==> src/rtl/date_set_ctrl.sv <==
// Day-of-month (1..30) setting controller: captures the counter value, steps it with buttons, loads it back.
// Optional hold-to-repeat stepping is enabled by defining DATE_SET_AUTOREPEAT_EN.
module date_set_ctrl #(
    parameter int TIMEOUT      = 1000,
    parameter int BLINK_DIV    = 250,
    parameter int REPEAT_DELAY = 500,
    parameter int REPEAT_RATE  = 100
) (
    input  logic       clk,
    input  logic       clear,
    input  logic       set_btn,
    input  logic       up_btn,
    input  logic       down_btn,
    input  logic [4:0] databus_in,
    output logic       rd_en,
    output logic       load_out,
    output logic [4:0] data_out,
    output logic       editing,
    output logic       blink
);

    localparam int IDLE_W  = $clog2(TIMEOUT + 1);
    localparam int BLINK_W = $clog2(BLINK_DIV + 1);

    typedef enum logic [1:0] {
        S_IDLE,
        S_CAPTURE,
        S_EDIT,
        S_COMMIT
    } state_t;

    state_t              state_q, state_d;
    logic [4:0]          edit_val_q, edit_val_d;
    logic [IDLE_W-1:0]   idle_cnt_q, idle_cnt_d;
    logic [BLINK_W-1:0]  blink_cnt_q, blink_cnt_d;
    logic                blink_q, blink_d;

    // Bit order: 0 = set, 1 = up, 2 = down
    logic [2:0] btn_raw;
    logic [2:0] btn_lvl;
    logic [2:0] press_p;
    logic       rep_up, rep_dn;
    logic       step_up, step_dn;

    assign btn_raw = {down_btn, up_btn, set_btn};

    generate
        for (genvar gi = 0; gi < 3; gi++) begin : g_btn
            logic sync1_q, sync2_q, prev_q;
            always_ff @(posedge clk or posedge clear) begin
                if (clear) begin
                    sync1_q <= 1'b0;
                    sync2_q <= 1'b0;
                    prev_q  <= 1'b0;
                end else begin
                    sync1_q <= btn_raw[gi];
                    sync2_q <= sync1_q;
                    prev_q  <= sync2_q;
                end
            end
            assign btn_lvl[gi] = sync2_q;
            assign press_p[gi] = sync2_q & ~prev_q;
        end
    endgenerate

`ifdef DATE_SET_AUTOREPEAT_EN
    localparam int REP_W = $clog2(REPEAT_DELAY + 1);

    logic [REP_W-1:0] rep_cnt_q, rep_cnt_d;
    logic             rep_fire;

    // After the first repeat the counter is rewound so later repeats come every REPEAT_RATE cycles.
    always_comb begin
        rep_cnt_d = '0;
        rep_fire  = 1'b0;
        if (state_q == S_EDIT && (btn_lvl[1] ^ btn_lvl[2])) begin
            if (rep_cnt_q == REP_W'(REPEAT_DELAY)) begin
                rep_fire  = 1'b1;
                rep_cnt_d = REP_W'(REPEAT_DELAY - REPEAT_RATE + 1);
            end else begin
                rep_cnt_d = rep_cnt_q + 1'b1;
            end
        end
    end

    always_ff @(posedge clk or posedge clear) begin
        if (clear) rep_cnt_q <= '0;
        else       rep_cnt_q <= rep_cnt_d;
    end

    assign rep_up = rep_fire & btn_lvl[1];
    assign rep_dn = rep_fire & btn_lvl[2];
`else
    assign rep_up = 1'b0;
    assign rep_dn = 1'b0;

    // Repeat timing parameters have no effect in this build.
    if (REPEAT_DELAY < 0 || REPEAT_RATE < 0) begin : g_repeat_cfg_unused
    end
`endif

    assign step_up = press_p[1] | rep_up;
    assign step_dn = press_p[2] | rep_dn;

    always_comb begin
        state_d     = state_q;
        edit_val_d  = edit_val_q;
        idle_cnt_d  = '0;
        blink_cnt_d = '0;
        blink_d     = 1'b0;

        unique case (state_q)
            S_IDLE: begin
                if (press_p[0]) state_d = S_CAPTURE;
            end
            S_CAPTURE: begin
                state_d = S_EDIT;
                if (databus_in == 5'd0 || databus_in > 5'd30) edit_val_d = 5'd1;
                else                                          edit_val_d = databus_in;
            end
            S_EDIT: begin
                if (press_p[0]) begin
                    state_d = S_COMMIT;
                end else begin
                    if (!(step_up || step_dn)) begin
                        if (idle_cnt_q == IDLE_W'(TIMEOUT - 1)) state_d = S_IDLE;
                        else                                    idle_cnt_d = idle_cnt_q + 1'b1;
                    end
                    if (step_up && !step_dn)
                        edit_val_d = (edit_val_q == 5'd30) ? 5'd1 : edit_val_q + 5'd1;
                    else if (step_dn && !step_up)
                        edit_val_d = (edit_val_q == 5'd1) ? 5'd30 : edit_val_q - 5'd1;
                end
                if (state_d == S_EDIT) begin
                    if (blink_cnt_q == BLINK_W'(BLINK_DIV - 1)) begin
                        blink_d = ~blink_q;
                    end else begin
                        blink_cnt_d = blink_cnt_q + 1'b1;
                        blink_d     = blink_q;
                    end
                end
            end
            S_COMMIT: begin
                state_d = S_IDLE;
            end
            default: state_d = S_IDLE;
        endcase
    end

    always_ff @(posedge clk or posedge clear) begin
        if (clear) begin
            state_q     <= S_IDLE;
            edit_val_q  <= 5'd1;
            idle_cnt_q  <= '0;
            blink_cnt_q <= '0;
            blink_q     <= 1'b0;
        end else begin
            state_q     <= state_d;
            edit_val_q  <= edit_val_d;
            idle_cnt_q  <= idle_cnt_d;
            blink_cnt_q <= blink_cnt_d;
            blink_q     <= blink_d;
        end
    end

    assign rd_en    = (state_q == S_CAPTURE);
    assign load_out = (state_q == S_COMMIT);
    assign editing  = (state_q == S_CAPTURE) || (state_q == S_EDIT);
    assign data_out = edit_val_q;
    assign blink    = blink_q;

endmodule

==> config.mk <==
export PLATFORM = ihp-sg13g2
export DESIGN_NAME = date_set_ctrl
export DESIGN_NICKNAME = d
export VERILOG_FILES = /design/src/rtl/date_set_ctrl.sv
export SDC_FILE = /design/constraint.sdc
export NUM_CORES = 1
export LEC_CHECK = 0
export BUFFER_PORTS_ARGS = -buffer_cell sg13g2_buf_2
export CORE_MARGIN = 22
export CORE_UTILIZATION = 45
export DETAILED_ROUTE_END_ITERATION = 10
export PLACE_DENSITY = 0.71
export SLEW_MARGIN = 30
export SYNTH_ARGS = -nofsm -noshare
export SYNTH_HDL_FRONTEND = slang
export SYNTH_SLANG_ARGS = --single-unit
export TNS_END_PERCENT = 50
==> constraint.sdc <==
create_clock -name clk -period 1.1 [get_ports clk]
set_input_delay 0.275 -clock clk [delete_from_list [all_inputs] [get_ports clk]]
set_output_delay 0.275 -clock clk [all_outputs]
set_load 0.005 [all_outputs]
==> qor.yml, run 1 <==
antenna_found_initial: 0
slew_headroom: 0.901
cellPowerDensity_mw_per_mm2: 885
hp-class: "input pin to flop"
tightest_slew_ps: 249
worstPathArrival_ps: 1120
taps: 0
synth_seq_cells: 35
synth_seq_area_share: 0.526
final_layout_size_suffix_gt1_frac: 0.143
required_ps: 1190
skew_ps: 4.62
syn_avg_cell_area_um2: 16.4
clockBufferDepth: 2
placed_cell_area_mm2: 0.00353
top_layer: "Metal4"
dr_wl_metal4_um: 100
coreArea_mm2: 0.00707
clk_pin_slew_worst_paths_ps: 40
status: "finished clean"
critPathSlowestCell: "dfrbpq_1"
finalSetupViolCount: 0
fmax_mhz: 975
cts_tree: "done"
gp_congestion: 0.480
via_per_inst: 5.82
grt_pass1_wl_um: 8050
drv_fanout: 0
fp.dieArea_mm2: 0.0167
cp_max_fo: 3
postSynthNetCount: 208
drt-total-wl_um: 5070
routedWlPerCell_um: 20.7
yosysWarnings: 1
die_w_um: 129
route.detailed.drc: 0
grt_max_degree: 9
cts_setup_buffers: 0
crit_top_cell: "nand3_1"
ir_worst_vdd_uv: 4350
hold_viol: 0
post-dp-hpwl_um: 4000
syn_inst: 198
io_buffers: 18
rsz0062_at_grt: "yes"
cts.sinks: 35
rows: 22
vias: 1427
cp-end-kind: "flop"
htreeDepth: 3
io_pins: 19
start_util: 0.461
grt-ovfl-total: 0
start_kind: "flop"
critPathKind: "flop to flop"
max_cap_violations: 0
clock-root-buffer: "buf_4"
grt_pass1_vias: 1436
drtPass1Iterations: 4
finalCriticalPeriod_ps: 1030
cts_buffers: 9
dr_wl_metal3_um: 2280
chipHeight_um: 129
fin_cells: 245
setup_ws_ps: 74.1
grt_use_total: 0.0444
area_delta_synth_final_pct: 13.6
slowest_delay_ps: 210
nNetsFinal: 252
wl_metal2_um: 2690
synth_area_mm2: 0.00326
n_antenna_cell: 0
dp_cells: 231
clock_latency_ps: 220
post-place-ws_ps: 15.4
finalMaxSlewViolations: 0
antenna_left: 0
final_area_mm2: 0.00370
synth.distinct_cells: 28
period_share: 0.933
cp_cell_sequence: "nand3_1 -> buf_1 -> nor3_2 -> nand3_1 -> xor2_1 -> nor2_1"
p_leak_nw: 224
drt_iter0_markers: 56
-- placed cells by master (no fill, tap or decap) --
| cell | n |
|---|---|
| nor3_1 | 5 |
| buf_2 | 20 |
| a21o_1 | 4 |
| xor2_1 | 10 |
| nand4_1 | 6 |
| dfrbpq_1 | 34 |
| or3_1 | 1 |
| mux2_1 | 3 |
| nor2_1 | 34 |
| nor3_2 | 1 |
| nand3_1 | 10 |
| o21ai_1 | 8 |
| inv_1 | 13 |
| nor2b_2 | 2 |
| or2_1 | 2 |
| nor2b_1 | 1 |
| dfrbpq_2 | 1 |
| xnor2_1 | 7 |
| buf_4 | 9 |
| or4_1 | 1 |
| or2_2 | 1 |
| nand2b_1 | 9 |
| and2_1 | 5 |
| a21oi_1 | 6 |
| a22oi_1 | 4 |
| and3_1 | 1 |
| a221oi_1 | 2 |
| buf_1 | 20 |
| nand2_2 | 1 |
| and4_1 | 2 |
| nand2_1 | 19 |
| nor4_1 | 3 |
-- cell usage after synthesis, drive strengths merged --
| library cell | number | share of area |
|---|---|---|
| a22oi | 4 | 0.013 |
| and3 | 1 | 0.0039 |
| and2 | 5 | 0.014 |
| or3 | 1 | 0.0039 |
| or4 | 1 | 0.0045 |
| nand2 | 20 | 0.045 |
| a21oi | 6 | 0.017 |
| nand4 | 6 | 0.020 |
| buf | 7 | 0.016 |
| a221oi | 2 | 0.0089 |
| dfrbpq | 35 | 0.53 |
| and4 | 2 | 0.0089 |
| nand2b | 9 | 0.025 |
| or2 | 3 | 0.0089 |
| a21o | 4 | 0.016 |
| nor3 | 6 | 0.017 |
| mux2 | 3 | 0.017 |
| xnor2 | 7 | 0.031 |
| o21ai | 8 | 0.022 |
| nand3 | 10 | 0.028 |
| nor2b | 3 | 0.011 |
| inv | 8 | 0.013 |
| xor2 | 10 | 0.045 |
| nor4 | 3 | 0.010 |
| nor2 | 34 | 0.076 |
-- final timing paths --
check / startpoint / slack [ps] / cells past startpoint / end
setup / recovery: idle_cnt_q[2]$_DFF_PP0_ / 70 / 6 / idle_cnt_q[9]$_DFF_PP0_
hold / removal: set_btn / 140 / 1 / g_btn[0].sync1_q$_DFF_PP0_
setup reg to reg: idle_cnt_q[2]$_DFF_PP0_ / 70 / 6 / idle_cnt_q[9]$_DFF_PP0_
hold reg to reg: g_btn[1].sync1_q$_DFF_PP0_ / 200 / 0 / g_btn[1].sync2_q$_DFF_PP0_
max in group asynchronous: clear / 460 / 3 / blink_cnt_q[4]$_DFF_PP0_
min in group asynchronous: clear / 420 / 2 / idle_cnt_q[8]$_DFF_PP0_
-- registers in the layout, summed over array words and instances (netlist names) --
name and count:
blink 1, blink_cnt_q 8, data_out 5, g_btn.prev_q 3
g_btn.sync1_q 3, g_btn.sync2_q 3, idle_cnt_q 10, state_q 2
-- kinds of logic (layout without fill, tap and decap cells) --
group | Yosys count | after routing | share of synthesized area
simple gates | 104 | 104 | 0.275
flops | 35 | 35 | 0.526
compound gates | 24 | 24 | 0.0768
xor+xnor | 17 | 17 | 0.0758
buf+inv | 15 | 62 | 0.0295
mux | 3 | 3 | 0.0167
-- area by class of cell --
cell class | count | area (µm²)
clock buffers | 9 | 131
clock inverters | 5 | 27.2
fillers | 412 | 3360
inverters | 8 | 43.5
multi-input cells | 148 | 1460
flip-flops and latches | 35 | 1720
repair buffers | 40 | 327
-- report_power, final --
part           internal, W  total [W]  switching, W
Combinational     0.000310   0.000686      0.000376
Sequential         0.00188    0.00199      0.000112
Clock             0.000313   0.000599      0.000286
Total              0.00250    0.00328      0.000774
-- critical path: cells and delay by family, from the launching register on --
kind          cells  cell delay (ps)
simple gates      4              460
flops             1              210
buf+inv           1              120
xor+xnor          1              110
-- per-stage QoR --
| stage | total power, W | setup TNS (ps) | hold WS (ps) | util |
|---|---|---|---|---|
| 5_1_grt | 0.00343 | -20.2 | 118 | 0.524 |
| 3_5_place_dp | 0.00269 | 0 | 185 | 0.500 |
| 4_1_cts | 0.00329 | 0 | 133 | 0.523 |
| 6_report | 0.00328 | 0 | 144 | 0.524 |
| 3_3_place_gp | 0.00268 | 0 | 186 | 0.500 |
| 2_1_floorplan | 0.00245 | 0 | 184 | - |
-- repair_timing --
| item | CTS | global route |
|---|---|---|
| endpoints found under the setup margin | 1 | 5 |
| gates resized for setup | 1 | 2 |
| hold buffers | 0 | 0 |
-- layer usage --
metal	track usage	vias up
Metal1	-	787
Metal2	0.114	619
Metal3	0.0696	21
Metal4	0	0
Metal5	0	-
No activity file was read; power rests on OpenSTA's default activity.
==> inputs of run 2 (changes only) <==
--- a/config.mk
+++ b/config.mk
@@ -6,7 +6,7 @@
 export NUM_CORES = 1
 export LEC_CHECK = 0
 export BUFFER_PORTS_ARGS = -buffer_cell sg13g2_buf_2
-export CORE_MARGIN = 22
+export CORE_MARGIN = 20
 export CORE_UTILIZATION = 45
 export DETAILED_ROUTE_END_ITERATION = 10
 export PLACE_DENSITY = 0.71
==> run 2 against run 1 <==
  * Via count up 3.6%
  * Non-clock buffer count up 6
  * Sequential power about the same
  * Setup slack worse by 21 ps
  * Design area up 2.5%
  * Critical path depth down 2
  * Combinational power up 4.1%
  * Clock skew about the same
  * First-iteration DRC count up 21%
  * Register-to-register slack about the same
  * Total power up 1.3%
==> qor.yml, run 2 (synthesized netlist as in run 1, its figures left out) <==
rsz0062_at_grt: "yes"
grt_pass1_vias: 1544
cp_num_buf_inv: 2
antenna_left: 0
hold_viol: 0
die_w_um: 125
ff2ff_path_depth: 5
taps: 0
placed_cell_area_mm2: 0.00356
required_ps: 820
clock-root-buffer: "buf_4"
io_buffers: 18
final_layout_size_suffix_gt1_frac: 0.163
cellPowerDensity_mw_per_mm2: 875
largest_reg_flops: 10
routedWlPerCell_um: 20.8
fin_total_pwr_w: 0.00332
top_register: "idle_cnt_q"
final_area_mm2: 0.00379
finalMaxSlewViolations: 0
ir_worst_vdd_uv: 5530
final_common_cell: "nor2_1"
slew_headroom: 0.899
startpoint: "state_q[0]$_DFFE_PP0P_"
fin_tns_setup_ps: 0
grt_max_degree: 9
cp_max_fo: 8
fp.dieArea_mm2: 0.0156
area_delta_synth_final_pct: 16.4
layout_common_cells: "nor2_1 (34), dfrbpq_1 (33), buf_1 (23)"
hp-class: "input pin to flop"
worstPathArrival_ps: 770
chipHeight_um: 125
rows: 21
max_cap_violations: 0
io_pins: 19
finalSetupViolCount: 0
cts_buffers: 9
cts.sinks: 35
post-place-ws_ps: 62.7
slowest_delay_ps: 210
skew_ps: 5.06
antenna_found_initial: 0
cp_cell_sequence: "nand2b_2 -> buf_8 -> nand2_1 -> buf_2"
critPathSlowestCell: "dfrbpq_2"
period_share: 0.952
htreeDepth: 3
n_antenna_cell: 0
route.detailed.drc: 0
r2r-start: "g_btn[1].sync2_q$_DFF_PP0_"
grt-ovfl-total: 0
r2r-end: "data_out[3]$_DFFE_PP0P_"
clk_pin_slew_worst_paths_ps: 40
setup_ws_ps: 52.7
clockBufferDepth: 2
fmax_mhz: 955
drtPass1Iterations: 4
cp-end-kind: "output pin"
grt_use_total: 0.0487
p_leak_nw: 198
crit_path_end: "editing"
grt_pass1_wl_um: 8660
crit_family: "flip-flops"
start_kind: "flop"
status: "finished clean"
finalCriticalPeriod_ps: 1050
vias: 1479
gp_congestion: 0.506
nNetsFinal: 258
coreArea_mm2: 0.00671
fin_hold_ws_ps: 141
post-dp-hpwl_um: 3980
path_depth: 4
clock_latency_ps: 220
start_util: 0.486
drt_iter0_markers: 68
tightest_slew_ps: 254
cts_tree: "done"
reg2reg_slack_ps: 70
via_per_inst: 5.89
drt-total-wl_um: 5220
drv_fanout: 0
critPathKind: "flop to output pin"
## run 2: cell count changes in the layout (fill, tap and decap cells not counted), sizes merged
| cell | before | now |
|---|---|---|
| buf | 49 | 55 |
## run 2: worst min path at each step
stage | cells after the start | slack [ps] | endpoint | startpoint
2_1_floorplan | 0 | 180 | g_btn[0].sync2_q$_DFF_PP0_ | g_btn[0].sync1_q$_DFF_PP0_
3_3_place_gp | 0 | 180 | g_btn[0].sync2_q$_DFF_PP0_ | g_btn[0].sync1_q$_DFF_PP0_
3_5_place_dp | 0 | 190 | g_btn[1].sync2_q$_DFF_PP0_ | g_btn[1].sync1_q$_DFF_PP0_
4_1_cts | 1 | 130 | g_btn[2].sync1_q$_DFF_PP0_ | down_btn
5_1_grt | 1 | 110 | g_btn[2].sync1_q$_DFF_PP0_ | down_btn
6_report | 1 | 140 | g_btn[2].sync1_q$_DFF_PP0_ | down_btn
## run 2: layer usage
| metal | vias to the layer above | track usage | routed length, µm |
|---|---|---|---|
| Metal4 | 0 | 0 | 61 |
| Metal5 | - | 0 | 0 |
| Metal3 | 16 | 0.0851 | 2490 |
| Metal1 | 805 | - | - |
| Metal2 | 658 | 0.113 | 2670 |
## run 2: timing repair
action | 4_1_cts | 5_1_grt
endpoints found under the setup margin | 1 | 11
hold buffers | 0 | 0
endpoints found under the hold margin | 0 | 0
gates resized for setup | 2 | 8
gates cloned | 0 | 0
setup buffers | 0 | 4
pin swaps | 0 | 4
## run 2: power breakdown
| group | switching (W) | total (W) | internal, W |
|---|---|---|---|
| Combinational | 0.000374 | 0.000714 | 0.000341 |
| Sequential | 0.000123 | 0.00200 | 0.00188 |
| Clock | 0.000287 | 0.000600 | 0.000313 |
| Total | 0.000783 | 0.00332 | 0.00253 |
## run 2: worst reg2reg max path: stages, from the launching register on
cell	delay [ps]
dfrbpq_1	180
nor2b_2	150
xor2_1	130
a21o_1	200
a221oi_1	170
o21ai_1	80
## run 2: cell type report
cell class	instances	area, µm²
clock buffers	9	131
clock inverters	5	27.2
fillers	376	2910
inverters	8	43.5
multi-input cells	148	1470
flip-flops and latches	35	1720
repair buffers	46	405
## run 2: per-stage QoR
step	std cells	util
after global placement	233	0.531
final	251	0.565
after global routing	251	0.565
after CTS	247	0.555
after floorplan	198	-
after detailed placement	233	0.531
==> inputs of run 3 (changes only) <==
--- a/config.mk
+++ b/config.mk
@@ -9,7 +9,7 @@
 export CORE_MARGIN = 20
 export CORE_UTILIZATION = 45
 export DETAILED_ROUTE_END_ITERATION = 10
-export PLACE_DENSITY = 0.71
+export PLACE_DENSITY = 0.79
 export SLEW_MARGIN = 30
 export SYNTH_ARGS = -nofsm -noshare
 export SYNTH_HDL_FRONTEND = slang
==> run 3 against run 2 <==
  * Cell count is 1.6% lower
  * Flip-flop and latch count unchanged
  * Via count is 1.4% lower
  * Clock power is 0.7% higher
  * Global-route usage about the same
  * Hold slack improved by 0.61 ps
  * Combinational power down 3.1%
  * Sequential share of layout area up 0.52 points
  * Sequential power barely moved
  * Total power down 0.50%
  * Critical path type is now flop to flop
  * Highest routed layer unchanged
==> qor.yml, run 3 (synthesized netlist as in run 1, its figures left out) <==
antenna_found_initial: 0
io_pins: 19
grt_use_total: 0.0488
taps: 0
hp-class: "input pin to flop"
setup_ws_ps: 62.3
grt_pass1_wl_um: 8490
final_layout_size_suffix_gt1_frac: 0.154
ir_worst_vdd_uv: 5280
period_share: 0.943
critPathKind: "flop to flop"
cts_tree: "done"
grt_max_degree: 9
required_ps: 1200
via_per_inst: 5.90
cts_buffers: 9
worstPathArrival_ps: 1140
dp_cells: 228
status: "finished clean"
cellPowerDensity_mw_per_mm2: 882
clk_pin_slew_worst_paths_ps: 40
hold_viol: 0
fin_cells: 247
rsz0062_at_grt: "yes"
n_antenna_cell: 0
post-dp-hpwl_um: 3960
chipHeight_um: 125
fin_hold_ws_ps: 142
fp.dieArea_mm2: 0.0156
route.detailed.drc: 0
skew_ps: 8.83
top_register: "idle_cnt_q"
die_w_um: 125
finalSetupViolCount: 0
drt_iter0_markers: 118
routedWlPerCell_um: 21.0
nNetsFinal: 254
tightest_slew_ps: 228
regArea_mm2: 0.00172
antenna_left: 0
io_buffers: 18
gp_congestion: 0.504
grt_pass1_vias: 1425
cp_max_fo: 5
largest_reg_flops: 10
cts.sinks: 35
drt-total-wl_um: 5200
max_cap_violations: 0
drv_fanout: 0
post-place-ws_ps: 59.6
finalMaxSlewViolations: 0
coreArea_mm2: 0.00671
clockBufferDepth: 2
fmax_mhz: 964
htreeDepth: 3
multiInputGateArea_mm2: 0.00146
layout_common_cells: "nor2_1 (34), dfrbpq_1 (34), nand2_1 (20), buf_2 (20), buf_1 (19)"
fin_total_pwr_w: 0.00330
rows: 21
area_delta_synth_final_pct: 15.0
grt-ovfl-total: 0
clock-root-buffer: "buf_4"
start_util: 0.486
nFillCells: 399
p_leak_nw: 199
finalCriticalPeriod_ps: 1040
cp-end-kind: "flop"
start_kind: "flop"
drtPass1Iterations: 4
vias: 1458
slew_headroom: 0.909
clock_latency_ps: 230
[run 3: worst paths after layout]
path	from	end	slack (ps)	depth (start not counted)
worst max-delay path	g_btn[2].sync2_q$_DFF_PP0_	data_out[3]$_DFFE_PP0P_	60	5
worst min-delay path	down_btn	g_btn[2].sync1_q$_DFF_PP0_	140	1
worst max register to register	g_btn[2].sync2_q$_DFF_PP0_	data_out[3]$_DFFE_PP0P_	60	5
worst min register to register	g_btn[2].sync1_q$_DFF_PP0_	g_btn[2].sync2_q$_DFF_PP0_	190	0
max in group asynchronous	clear	data_out[0]$_DFFE_PP1P_	410	3
min in group asynchronous	clear	g_btn[1].prev_q$_DFF_PP0_	390	2
[run 3: per-stage QoR]
step                      setup TNS [ps]  area, µm²   util
after floorplan                        0       3260      -
after global placement                 0       3530  0.526
after detailed placement               0       3530  0.526
after CTS                              0       3690  0.550
after global routing               -22.3       3740  0.558
final                                  0       3740  0.558
[run 3: area by class of cell]
type | instances | share of cell area
multi-input combinational | 148 | 0.389
clock buffer | 9 | 0.0349
timing repair buffer | 42 | 0.0993
sequential | 35 | 0.458
clock inverter | 5 | 0.00727
inverter | 8 | 0.0116
[run 3: where the power goes]
part | internal, W | switching (W)
sequential | 0.00188 | 0.000127
combinational | 0.000328 | 0.000364
clock | 0.000313 | 0.000291
[run 3: timing repair]
| item | CTS | global route |
|---|---|---|
| endpoints found under the setup margin | 1 | 15 |
| pin swaps | 0 | 3 |
| resized for setup | 2 | 3 |
| setup buffers | 0 | 5 |
| hold buffers | 0 | 0 |
[run 3: critical path: stages, from the launching register on]
cell and delay [ps]:
dfrbpq_1 220, nand2b_1 130, xor2_1 150, a21o_2 200, a221oi_1 150, o21ai_1 70
[run 3: routing by layer]
| metal | vias up | wire length (µm) | track usage |
|---|---|---|---|
| Metal1 | 793 | - | - |
| Metal2 | 635 | 2830 | 0.128 |
| Metal3 | 30 | 2240 | 0.0739 |
| Metal4 | 0 | 129 | 0 |
| Metal5 | - | 0 | 0 |
